===== src/rtl/design6_seq_if.sv =====
// Bundle of the request/result signals of the sequential four-operand adder.
// start is a request with no ready: it is taken only when the adder is idle.
// valid is a one-cycle strobe that marks a new result on F.
interface design6_seq_if #(
  parameter int WIDTH = 4
);
  logic             start;
  logic [WIDTH-1:0] A;
  logic [WIDTH-1:0] B;
  logic [WIDTH-1:0] C;
  logic [WIDTH-1:0] D;
  logic [WIDTH+1:0] F;
  logic             valid;

  modport master (
    output start, A, B, C, D,
    input  F, valid
  );

  modport slave (
    input  start, A, B, C, D,
    output F, valid
  );
endinterface


===== src/rtl/design6_seq.sv =====
// Sequential four-operand adder: captures A..D on start, adds one operand per
// cycle into a WIDTH+2 accumulator and strobes valid with the sum on F.
module design6_seq #(
  parameter int WIDTH = 4
) (
  input  logic             clk,
  input  logic             rst,
  design6_seq_if.slave     bus,
  output logic [2:0]       fsm_state
);
  localparam int RW = WIDTH + 2;

  typedef enum logic [2:0] {
    IDLE  = 3'd0,
    ACC_B = 3'd1,
    ACC_C = 3'd2,
    ACC_D = 3'd3,
    DONE  = 3'd4
  } state_t;

  state_t           state;
  state_t           state_next;
  logic [WIDTH-1:0] b_reg;
  logic [WIDTH-1:0] c_reg;
  logic [WIDTH-1:0] d_reg;
  logic [RW-1:0]    acc;
  logic [RW-1:0]    f_q;
  logic             valid_q;

  always_ff @(posedge clk) begin
    if (rst) state <= IDLE;
    else     state <= state_next;
  end

  always_comb begin
    state_next = IDLE;
    case (state)
      IDLE:    state_next = bus.start ? ACC_B : IDLE;
      ACC_B:   state_next = ACC_C;
      ACC_C:   state_next = ACC_D;
      ACC_D:   state_next = DONE;
      DONE:    state_next = IDLE;
      default: state_next = IDLE;
    endcase
  end

  // A is folded straight into the accumulator, so only B..D need holding.
  always_ff @(posedge clk) begin
    if (rst) begin
      b_reg   <= '0;
      c_reg   <= '0;
      d_reg   <= '0;
      acc     <= '0;
      f_q     <= '0;
      valid_q <= 1'b0;
    end else begin
      case (state)
        IDLE: begin
          if (bus.start) begin
            b_reg <= bus.B;
            c_reg <= bus.C;
            d_reg <= bus.D;
            acc   <= {2'b00, bus.A};
          end
        end
        ACC_B: acc <= acc + {2'b00, b_reg};
        ACC_C: acc <= acc + {2'b00, c_reg};
        ACC_D: begin
          f_q     <= acc + {2'b00, d_reg};
          valid_q <= 1'b1;
        end
        DONE:    valid_q <= 1'b0;
        default: valid_q <= 1'b0;
      endcase
    end
  end

  assign bus.F     = f_q;
  assign bus.valid = valid_q;
  assign fsm_state = state;
endmodule


===== src/flat_wrapper.sv =====
// flat-port wrapper written by rule: the top's interface ports become plain ports
module design6_seq_flat 
#(
  parameter int WIDTH = 4
)
  (clk, rst, fsm_state, bus_start, bus_A, bus_B, bus_C, bus_D, bus_F, bus_valid);
  design6_seq_if #(.WIDTH(WIDTH)) bus_i ();
  input  logic clk;
  input  logic rst;
  output logic [2:0] fsm_state;
  input wire logic [$bits(bus_i.start)-1:0] bus_start;
  input wire logic [$bits(bus_i.A)-1:0] bus_A;
  input wire logic [$bits(bus_i.B)-1:0] bus_B;
  input wire logic [$bits(bus_i.C)-1:0] bus_C;
  input wire logic [$bits(bus_i.D)-1:0] bus_D;
  output wire logic [$bits(bus_i.F)-1:0] bus_F;
  output wire logic [$bits(bus_i.valid)-1:0] bus_valid;
  assign bus_i.start = bus_start;
  assign bus_i.A = bus_A;
  assign bus_i.B = bus_B;
  assign bus_i.C = bus_C;
  assign bus_i.D = bus_D;
  assign bus_F = bus_i.F;
  assign bus_valid = bus_i.valid;
  design6_seq #(.WIDTH(WIDTH)) u_core (.clk(clk), .rst(rst), .bus(bus_i), .fsm_state(fsm_state));
endmodule

===== config.mk =====
export PLATFORM = asap7
export DESIGN_NAME = design6_seq_flat
export DESIGN_NICKNAME = d
export VERILOG_FILES = /design/src/rtl/design6_seq_if.sv /design/src/rtl/design6_seq.sv /design/src/flat_wrapper.sv
export SDC_FILE = /design/constraint.sdc
export NUM_CORES = 1
export LEC_CHECK = 0
export ABC_AREA = 1
export BUFFER_PORTS_ARGS = -buffer_cell BUFx4_ASAP7_75t_R
export CAP_MARGIN = 20
export CORE_MARGIN = 1
export CORE_UTILIZATION = 55
export CORNER = TC
export CTS_CLUSTER_SIZE = 14
export DETAILED_ROUTE_END_ITERATION = 8
export PLACE_DENSITY = 0.81
export RECOVER_POWER = 100
export SKIP_LAST_GASP = 1
export SLEW_MARGIN = 25
export SYNTH_ARGS = -nofsm -noshare
export SYNTH_HDL_FRONTEND = slang
export SYNTH_SLANG_ARGS = --single-unit

===== constraint.sdc =====
# times in ps, capacitances in fF
create_clock -name clk -period 340 [get_ports clk]
set_input_delay 102 -clock clk [delete_from_list [all_inputs] [get_ports clk]]
set_output_delay 102 -clock clk [all_outputs]
set_load 1 [all_outputs]

* Yosys cells after proc, flatten, opt, wreduce, memory -nomap -nowiden *
Cells that the tools add are included.

storage, ports and cells
  word-level logic and storage cells = 24
  bits in registers = 28
  bits of input ports = 19
  output and inout port bits = 10

operators by class
  equal/unequal tests = 4
  mux-type cells = 5
  $add $sub $neg = 3
  reduce and logical (&&, ||, !) cells = 5

operators with widths
  operator            number
  $add 6x4->6         3
  $pmux 6 s3          1
  $pmux 3 s4          1
  $eq 3x2->1 const B  2
  $mux 6              1
  $reduce_and 2->1    2
  $eq 3x1->1 const B  1
  $logic_not 3->1     1
  $reduce_bool 3->1   1
  $reduce_or 3->1     1
  $ne 2x2->1 const B  1
  $pmux 1 s2          1
  $mux 1              1

* Depth between registers and ports, before layout *
Gate-level depths: netlist of run 1.

  depth in word-level cells = 3
  mapped depth = 9
  mapped depth without buffers = 9

* Worst setup path after synthesis of run 1 *
Ideal clock, no wire load.

  path kind = reg2reg
  from = register u_core.state[2] (netlist: u_core.fsm_state[2])
  to = register u_core.acc[5]
  stages on the path, launching flop included = 9
  required time = 319.1 ps
  period minus slack after synthesis = 295.0 ps
  path buffers = 0
  library setup time = 20.9 ps
  path slack = 45.0 ps
  data arrival time = 274.1 ps
  cell sequence = DFFHQNx1 NAND2x2 NOR3x2 OAI21x1 FAx1 NAND3x1 AOI21x1 AO21x1 AOI21x1

on the way
  longest elaborated chain between the ends = 3
  elaborated cells between the ends (all ways) = 7
  those cells by class = 3 x eq/ne; 1 x mux; 3 x reduce/logical

RTL lines
  item                                                       line               text
  from (decl)                                                design6_seq.sv:21  state_t state;
  from (signal assigned)                                     design6_seq.sv:32  else state <= state_next;
  $eq 3x1->1, or another cell as far along                   design6_seq.sv:57  case (state)
  $reduce_bool 3->1 (no line) or $ne 2x2->1 (tied branches)  -
  $reduce_and 2->1 (no line)                                 -
  to (signal assigned)                                       design6_seq.sv:63  acc <= {2'b00, bus.A};
  to (signal assigned)                                       design6_seq.sv:66  ACC_B: acc <= acc + {2'b00, b_reg};
  to (signal assigned)                                       design6_seq.sv:67  ACC_C: acc <= acc + {2'b00, c_reg};
  to (decl)                                                  design6_seq.sv:26  logic [RW-1:0] acc;

Parallel ways exist; a longest one is shown, timed or not.
A chain may end at the register's enable or synchronous reset.

* Final worst setup path of run 1 *
  from = register u_core.state[1] (netlist: u_core.fsm_state[1])
  to = register u_core.c_reg[2]

on the way
  longest elaborated chain between the ends = 2

RTL lines
  item                        line               text
  $logic_not 3->1             design6_seq.sv:57
  $reduce_and 2->1 (no line)  -
  to (signal assigned)        design6_seq.sv:61  c_reg <= bus.C;
  to (decl)                   design6_seq.sv:24  logic [WIDTH-1:0] c_reg;

No other way between the ends.

==> results of run 1 <==
-- cell usage after synthesis (2+ instances only) --
cell type	count
AOI21x1	13
NAND3x1	2
INVx1	23
AND2x2	3
INVx2	5
OAI21x1	7
AO21x1	10
AND3x1	3
XOR2x2	3
NAND2x1	14
BUFx2	5
OA21x2	18
OA211x2	12
NOR3x1	2
NOR2x1	9
FAx1	4
DFFHQNx1	28
-- placed cells by master (no fill, tap or decap) --
cell,count
BUFx4,28
DFFHQNx1,28
INVx1,24
OA21x2,18
NAND2x1,14
AOI21x1,13
OA211x2,12
AO21x1,10
NOR2x1,9
OAI21x1,7
BUFx2,5
INVx2,4
FAx1,4
AND2x2,3
AND3x1,3
XOR2x2,3
NOR3x1,2
NAND3x1,2
INVx6,1
NAND2x2,1
NOR3x2,1
OR3x1,1
NOR2x2,1
XNOR2x2,1
AO21x2,1
XOR2x1,1
AOI211x1,1
INVx3,1
BUFx3,1
-- worst min path at each step --
stage | startpoint | depth (start not counted) | to | slack [ps]
6_report | u_core.bus.F[1]$_SDFFE_PP0P_ | 1 | u_core.bus.F[1]$_SDFFE_PP0P_ | 51
5_1_grt | u_core.bus.F[1]$_SDFFE_PP0P_ | 1 | u_core.bus.F[1]$_SDFFE_PP0P_ | 54
2_1_floorplan | u_core.bus.F[1]$_SDFFE_PP0P_ | 1 | u_core.bus.F[1]$_SDFFE_PP0P_ | 51
4_1_cts | u_core.bus.F[1]$_SDFFE_PP0P_ | 1 | u_core.bus.F[1]$_SDFFE_PP0P_ | 51
3_5_place_dp | u_core.bus.F[1]$_SDFFE_PP0P_ | 1 | u_core.bus.F[1]$_SDFFE_PP0P_ | 53
3_3_place_gp | u_core.bus.F[3]$_SDFFE_PP0P_ | 1 | u_core.bus.F[3]$_SDFFE_PP0P_ | 53
-- final cells by class --
class	count	area, um2	area share, %
inverter	29	1.400	5.283
timing repair buffer	31	3.091	11.67
multi-input combinational	108	12.20	46.07
sequential	28	8.165	30.82
clock inverter	1	0.07290	0.2752
tap	46	1.341	5.063
clock buffer	3	0.2187	0.8255
-- layer usage --
layer / wire, um / part of all wire (%) / vias to the layer above / GRT usage, %
M6: 0 / 0 / 0 / 0
M5: 18 / 4.7 / 0 / 2.836
M3: 192 / 51 / 70 / 15.24
M4: 31 / 8.2 / 21 / 2.581
M7: 0 / 0 / - / 0
M2: 137 / 36 / 779 / 15.84
M1: - / - / 609 / -
-- worst register-to-register path: cells and delay by family (launching register included) --
| family | cells | stage delay, ps |
|---|---|---|
| simple gates | 3 | 105 |
| compound gates | 1 | 28 |
| flops | 1 | 102 |
| buf+inv | 2 | 79 |
-- stage by stage --
stage               std cells  setup WS, ps  hold slack, ps  power [mW]
finish                    246         14.72           50.92      0.2566
global route              246         5.191           53.96      0.2650
CTS                       246         20.30           51.37      0.2587
detailed placement        242         23.85           53.12      0.2219
global placement          242         32.28           52.59      0.2203
floorplan                 172         45.03           51.38      0.2051
-- cells by family after synthesis --
family / count (synthesis) / synth area share [%]
adder cells (fa/ha/maj): 4 / 3.648
AO/OA/AOI/OAI: 62 / 30.03
XOR/XNOR: 5 / 3.648
flip-flops: 28 / 36.48
AND/OR/NAND/NOR: 37 / 17.20
buffers and inverters: 36 / 8.990
-- report_power, final --
group	internal, mW	total [mW]	switching, mW	leakage, nW
Clock	0.0105	0.0405	0.0300	0.281
Combinational	0.0447	0.0926	0.0479	16.3
Sequential	0.113	0.123	0.0108	6.27
==> results.toml, run 1 <==
[status]
status = "finished, final reports clean"

[logic_synthesis]
synthArstFlopShare_pct = 0
synthFlopType = "DFFHQNx1"
synth.distinct_cells = 28
yosysTopAreaCellShare_pct = 36.48
ys_seq_area_share_pct = 36.48
yosys_warnings = 1
synthTopCellsByArea = "DFFHQNx1, OA21x2, AOI21x1"
synth_area_per_cell_um2 = 0.1301
syn-num-nets = 195
syn_inst = 172
synth_seq_cells = 28
synth_top_cell_by_area = "DFFHQNx1"
synth_area_um2 = 22.38

[sta]
slew_viol_final = 0
min_period_over_period_pct = 95.67
setup_viol = 0
max_clock_freq_mhz = 3074
relSlewSlack_pct = 59.49
finClkSkew_ps = 5.412
worst_pin_slew_ps = 129.6
period_minus_slack_ps = 325.3
hold_viol = 0
rsz0062_at_grt = "false"
tns_ps = 0

[place]
gp_congestion = 0.4863
io_buffers = 28
place_area_um2 = 26.30
dp_hpwl_um = 323.7

[route]
drtPass1Iterations = 2
drt_iter0_drc = 31
wirelength_um = 380
avgRoutedWirePerCell_um = 1.545
avgViaCountPerCell = 6.012
drc = 0
ant_nets = 0
vias = 1479

[cts]
clock_latency_ps = 53
clockBufferDepth = 2
cts_tree = "done"
postCtsSetupBuffers = 0
clk_pin_slew_ps = 49
clock-sinks = 28
cts_resized = 0
cts_buffers = 3
cts_max_level = 1
cts_root_buffer = "BUFx2"
hold_buffers = 0

[power_and_ir_drop]
leakagePower_nw = 22.89
vdd_drop_max_mv = 3.248
p_per_area_mw_per_mm2 = 9686

[final_layout]
fin_area_um2 = 26.49
antenna_cells = 0
post-route-util_pct = 67.52
drive_gt1_share_pct = 40.50
area_growth_pct = 18.37
fillers = 223
final_nets = 224

[setup_path]
crit_chain = "AND2x2, AND3x1, INVx1, BUFx2, NAND2x1, OA211x2"
cp-end-kind = "register"
crit_required_ps = 382
crit_cells = 6
path_max_fanout = 17
setup.worst_path.class = "reg2reg"
ff2ff_path_depth = 6
path_delay_family = "flip-flops"
startpoint = "u_core.fsm_state[1]$_SDFF_PP0_"
start_kind = "register"
critPathSlowestCell = "DFFHQNx1"
cp.buffers_inverters = 2
reg2reg_from = "u_core.fsm_state[1]$_SDFF_PP0_"
rrSetupSlack_ps = 15
crit_path_end = "u_core.c_reg[2]$_SDFFE_PP0P_"
arrival_ps = 368
reg2reg_to = "u_core.c_reg[2]$_SDFFE_PP0P_"
cpPeakStageDelay_ps = 102

[die]
chipHeight_um = 8.378
rows = 23
core_um2 = 39.23
die-width_um = 8.378
start_util_pct = 57.04
dieArea_um2 = 70.19
pin_count = 29

[flow_run]
maxCapViolCount = 0

[global_route]
grt_usage_pct = 7.462
overflow = 0
grt_pass1_vias = 1495
grt_pass1_wl_um = 656
grt_max_degree = 22

[min_path]
hold_class = "reg2reg"
(Power assumes the default switching activity.)
==> run 2: changes to the inputs <==
clock period = 380 ps   (was 340 ps; I/O delays follow)
==> run 2 against run 1 <==
  * Count of clock-buffer cells in the layout increased by 1
  * Critical path type unchanged
  * Setup slack improved by 24 ps
  * Hold slack improved by 0.27 ps
==> results.toml, run 2 (synthesized netlist as in run 1, its figures left out) <==
[status]
status = "finished, final reports clean"

[setup_path]
worst_path_most_repeated_cell = "AOI21x1"
start_kind = "register"
path_max_fanout = 8
crit_required_ps = 417
startpoint = "u_core.fsm_state[2]$_SDFF_PP0_"
setup.worst_path.class = "reg2reg"
cpPeakStageDelay_ps = 80
ff2ff_path_depth = 8
crit_path_end = "u_core.acc[5]$_SDFFE_PP0P_"
critPathSlowestCell = "DFFHQNx1"
arrival_ps = 378
reg2reg_from = "u_core.fsm_state[2]$_SDFF_PP0_"
crit_chain = "NAND2x1, NOR3x1, NOR2x1, FAx1, NAND3x1, AOI21x1, AO21x1, AOI21x1"
reg2reg_to = "u_core.acc[5]$_SDFFE_PP0P_"
cp-end-kind = "register"
rrSetupSlack_ps = 39

[sta]
slew_viol_final = 0
setup_ws_ps = 38.85
worst_pin_slew_ps = 126.6
min_period_over_period_pct = 89.78
rsz0062_at_grt = "false"
max_clock_freq_mhz = 2931
finClkSkew_ps = 4.959
relSlewSlack_pct = 60.43
tns_ps = 0
setup_viol = 0
hold_viol = 0
period_minus_slack_ps = 341.2

[final_layout]
area_growth_pct = 17.98
ff_latch_area_um2 = 8.165
final_nets = 223
multi_input_area_um2 = 12.15
fillers = 220
drive_gt1_share_pct = 39.70
antenna_cells = 0
final_cell_mix = "BUFx4, DFFHQNx1, INVx1"

[cts]
hold_buffers = 0
cts_max_level = 1
clock_latency_ps = 52
cts_resized = 0
cts_tree = "done"
clk_pin_slew_ps = 47
cts_root_buffer = "BUFx2"
clock-sinks = 28
postCtsSetupBuffers = 0
cts_buffers = 3
clockBufferDepth = 2

[place]
io_buffers = 28
pre_cts_ws_ps = 61.00
dp_hpwl_um = 312.3
gp_congestion = 0.4913

[global_route]
grt_pass1_wl_um = 628
overflow = 0
grt_max_degree = 22
grt_pass1_vias = 1494
grt_usage_pct = 6.947

[min_path]
hold_path.startpoint = "u_core.bus.F[3]$_SDFFE_PP0P_"
hold_class = "reg2reg"

[route]
avgRoutedWirePerCell_um = 1.465
wirelength_um = 359
ant_nets = 0
drc = 0
vias = 1449
drt_iter0_drc = 7
drtPass1Iterations = 2
avgViaCountPerCell = 5.914

[power_and_ir_drop]
p_per_area_mw_per_mm2 = 8740
leakagePower_nw = 22.79
vdd_drop_max_mv = 3.257
total_power_mw = 0.2308

[die]
core_um2 = 39.23
dieArea_um2 = 70.19
start_util_pct = 57.04
pin_count = 29
chipHeight_um = 8.378
rows = 23
die-width_um = 8.378

[flow_run]
maxCapViolCount = 0
[run 2: cell count changes in the layout (fill, tap and decap cells not counted), sizes merged]
cell  delta
INV      -1
[run 2: layout make-up]
| type | count | share of cell area (%) |
|---|---|---|
| Clock buffer | 4 | 1.270 |
| Inverter | 29 | 5.301 |
| Multi-Input combinational cell | 108 | 46.00 |
| Sequential cell | 28 | 30.92 |
| Tap cell | 46 | 5.080 |
| Timing Repair Buffer | 30 | 11.43 |
[run 2: power breakdown]
part / internal, mW / switching [mW]
Sequential: 0.101 / 0.00977
Combinational: 0.0393 / 0.0421
Clock: 0.0130 / 0.0258
Total: 0.153 / 0.0777
[run 2: worst min-delay path by stage]
stage                                              end  slack (ps)  cells past startpoint
after global placement    u_core.bus.F[3]$_SDFFE_PP0P_          53                      1
after detailed placement  u_core.bus.F[3]$_SDFFE_PP0P_          53                      1
after CTS                 u_core.bus.F[3]$_SDFFE_PP0P_          52                      1
after global routing      u_core.bus.F[3]$_SDFFE_PP0P_          53                      1
after floorplan           u_core.bus.F[1]$_SDFFE_PP0P_          51                      1
final                     u_core.bus.F[3]$_SDFFE_PP0P_          51                      1
[run 2: stage by stage]
step	cell area, um2	utilization (%)	instances	hold WS, ps
6_report	26.40	67.30	245	51.20
5_1_grt	26.40	67.30	245	52.72
4_1_cts	26.55	67.67	245	51.51
3_5_place_dp	26.21	66.82	241	53.16
3_3_place_gp	26.21	66.82	241	52.57
2_1_floorplan	22.38	-	172	51.38
[run 2: critical path, delay by kind of cell (launching register included)]
kind,cells,cell delay [ps]
simple gates,4,146
flops,1,80
compound gates,3,67
fa+ha+maj,1,31
[run 2: routing by layer]
metal	wire length (um)	share of wire, %	track usage, %	vias up
M1	-	-	-	606
M2	139	39	15.23	768
M3	182	51	14.59	60
M4	27	7.5	2.401	15
M5	10	2.8	1.512	0
M6	0	0	0	0
M7	0	0	0	-
==> run 3: changes to the inputs <==
clock period = 345 ps   (was 380 ps; I/O delays follow)
==> run 3 against run 2 <==
  * Combinational power up 12%
  * Clock power rose by 11%
  * Non-clock buffer count increased by 1
  * Hold slack got worse by 0.37 ps
  * Sequential power rose by 9.9%
  * Register-to-register slack got worse by 20 ps
  * Power rose by 11%
  * Core utilization rose by 0.37 points
  * Sequential share of layout area fell by 0.17 points
  * Largest power group unchanged
  * Highest routed layer unchanged
==> results.toml, run 3 (synthesized netlist as in run 1, its figures left out) <==
[sta]
hold_viol = 0
min_period_over_period_pct = 94.61
rsz0062_at_grt = "false"
relSlewSlack_pct = 59.30
worst_pin_slew_ps = 130.2
max_clock_freq_mhz = 3064
setup_viol = 0
slew_viol_final = 0
tns_ps = 0
period_minus_slack_ps = 326.4
finClkSkew_ps = 5.025

[route]
drt_iter0_drc = 27
drc = 0
ant_nets = 0
wirelength_um = 377
drtPass1Iterations = 2
avgViaCountPerCell = 6.065
vias = 1492
avgRoutedWirePerCell_um = 1.533

[die]
chipHeight_um = 8.378
pin_count = 29
die-width_um = 8.378
rows = 23
core_um2 = 39.23
dieArea_um2 = 70.19
start_util_pct = 57.04

[setup_path]
start_kind = "register"
crit_required_ps = 387
path_max_fanout = 21
crit_chain = "AND2x2, AND3x1, INVx1, BUFx2, NAND2x1, AOI21x1, OA21x2"
cpPeakStageDelay_ps = 102
rrSetupSlack_ps = 19
reg2reg_from = "u_core.fsm_state[1]$_SDFF_PP0_"
arrival_ps = 369
setup.worst_path.class = "reg2reg"
startpoint = "u_core.fsm_state[1]$_SDFF_PP0_"
cp-end-kind = "register"
critPathSlowestCell = "DFFHQNx1"
reg2reg_to = "u_core.acc[4]$_SDFFE_PP0P_"
ff2ff_path_depth = 7

[final_layout]
fin_area_um2 = 26.55
area_growth_pct = 18.63
fillers = 218
fin_cells = 246
final_cell_mix = "BUFx4, DFFHQNx1, INVx1"
multi_input_area_um2 = 12.20
final_nets = 224
drive_gt1_share_pct = 41.00
antenna_cells = 0
ff_latch_area_um2 = 8.165

[min_path]
hold_path.startpoint = "u_core.bus.F[2]$_SDFFE_PP0P_"
hold_class = "reg2reg"
min_path_cells = 1
min_delay_worst_endpoint = "u_core.bus.F[2]$_SDFFE_PP0P_"

[place]
dp_cells = 242
place_area_um2 = 26.24
gp_congestion = 0.4928
io_buffers = 28
dp_hpwl_um = 314.1

[global_route]
overflow = 0
grt_pass1_wl_um = 653
grt_pass1_vias = 1470
grt_max_degree = 22
grt_usage_pct = 7.343

[power_and_ir_drop]
vdd_drop_max_mv = 3.355
p_per_area_mw_per_mm2 = 9661
leakagePower_nw = 22.99

[cts]
cts_buffers = 3
cts_max_level = 1
cts_resized = 0
clk_pin_slew_ps = 48
cts_tree = "done"
clock_latency_ps = 53
cts_root_buffer = "BUFx2"
clock-sinks = 28
postCtsSetupBuffers = 0
hold_buffers = 0
clockBufferDepth = 2

[flow_run]
maxCapViolCount = 0

[status]
status = "finished, final reports clean"
run 3: cell types whose count changed in the layout (fill, tap and decap cells not counted), sizes merged:
cell / delta
BUF: +1
run 3: critical path, delay by kind of cell, from the launching register on:
kind                   cells  cell delay [ps]
AOI/OAI and AO/OA          2               42
and+or+nand+nor            3              103
DFF                        1              102
buffers and inverters      2               66
run 3: worst max path at each step:
stage                                      end  slack, ps
CTS                 u_core.acc[5]$_SDFFE_PP0P_         20
floorplan           u_core.acc[5]$_SDFFE_PP0P_         50
finish              u_core.acc[4]$_SDFFE_PP0P_         19
global route        u_core.acc[5]$_SDFFE_PP0P_          7
detailed placement  u_core.acc[5]$_SDFFE_PP0P_         28
global placement    u_core.acc[5]$_SDFFE_PP0P_         37
run 3: final cells by class:
cell class                 instances  share of cell area [%]
tap                               46                   5.052
sequential                        28                   30.75
clock buffer                       4                   1.263
inverter                          29                   5.327
timing repair buffer              31                   11.64
multi-input combinational        108                   45.96
run 3: report_power, final:
| part | internal (mW) | total (mW) | leakage (nW) | switching (mW) |
|---|---|---|---|---|
| clock | 0.0143 | 0.0433 | 0.341 | 0.0290 |
| sequential | 0.111 | 0.122 | 6.27 | 0.0108 |
| combinational | 0.0442 | 0.0914 | 16.4 | 0.0473 |
run 3: routing by layer:
metal | track usage (%) | wire length [um]
M2 | 15.72 | 143
M3 | 15.52 | 191
M4 | 1.981 | 27
M5 | 2.520 | 15
M6 | 0 | 0
M7 | 0 | 0
run 3: metrics by stage:
| step | hold slack, ps | util [%] | power (mW) | worst slack (ps) |
|---|---|---|---|---|
| after global routing | 53.17 | 67.67 | 0.2650 | 6.797 |
| after global placement | 52.60 | 66.89 | 0.2167 | 36.89 |
| after CTS | 51.52 | 67.74 | 0.2577 | 20.14 |
| final | 50.83 | 67.67 | 0.2565 | 18.60 |
| after floorplan | 51.38 | - | 0.2022 | 50.03 |
| after detailed placement | 53.16 | 66.89 | 0.2183 | 28.04 |
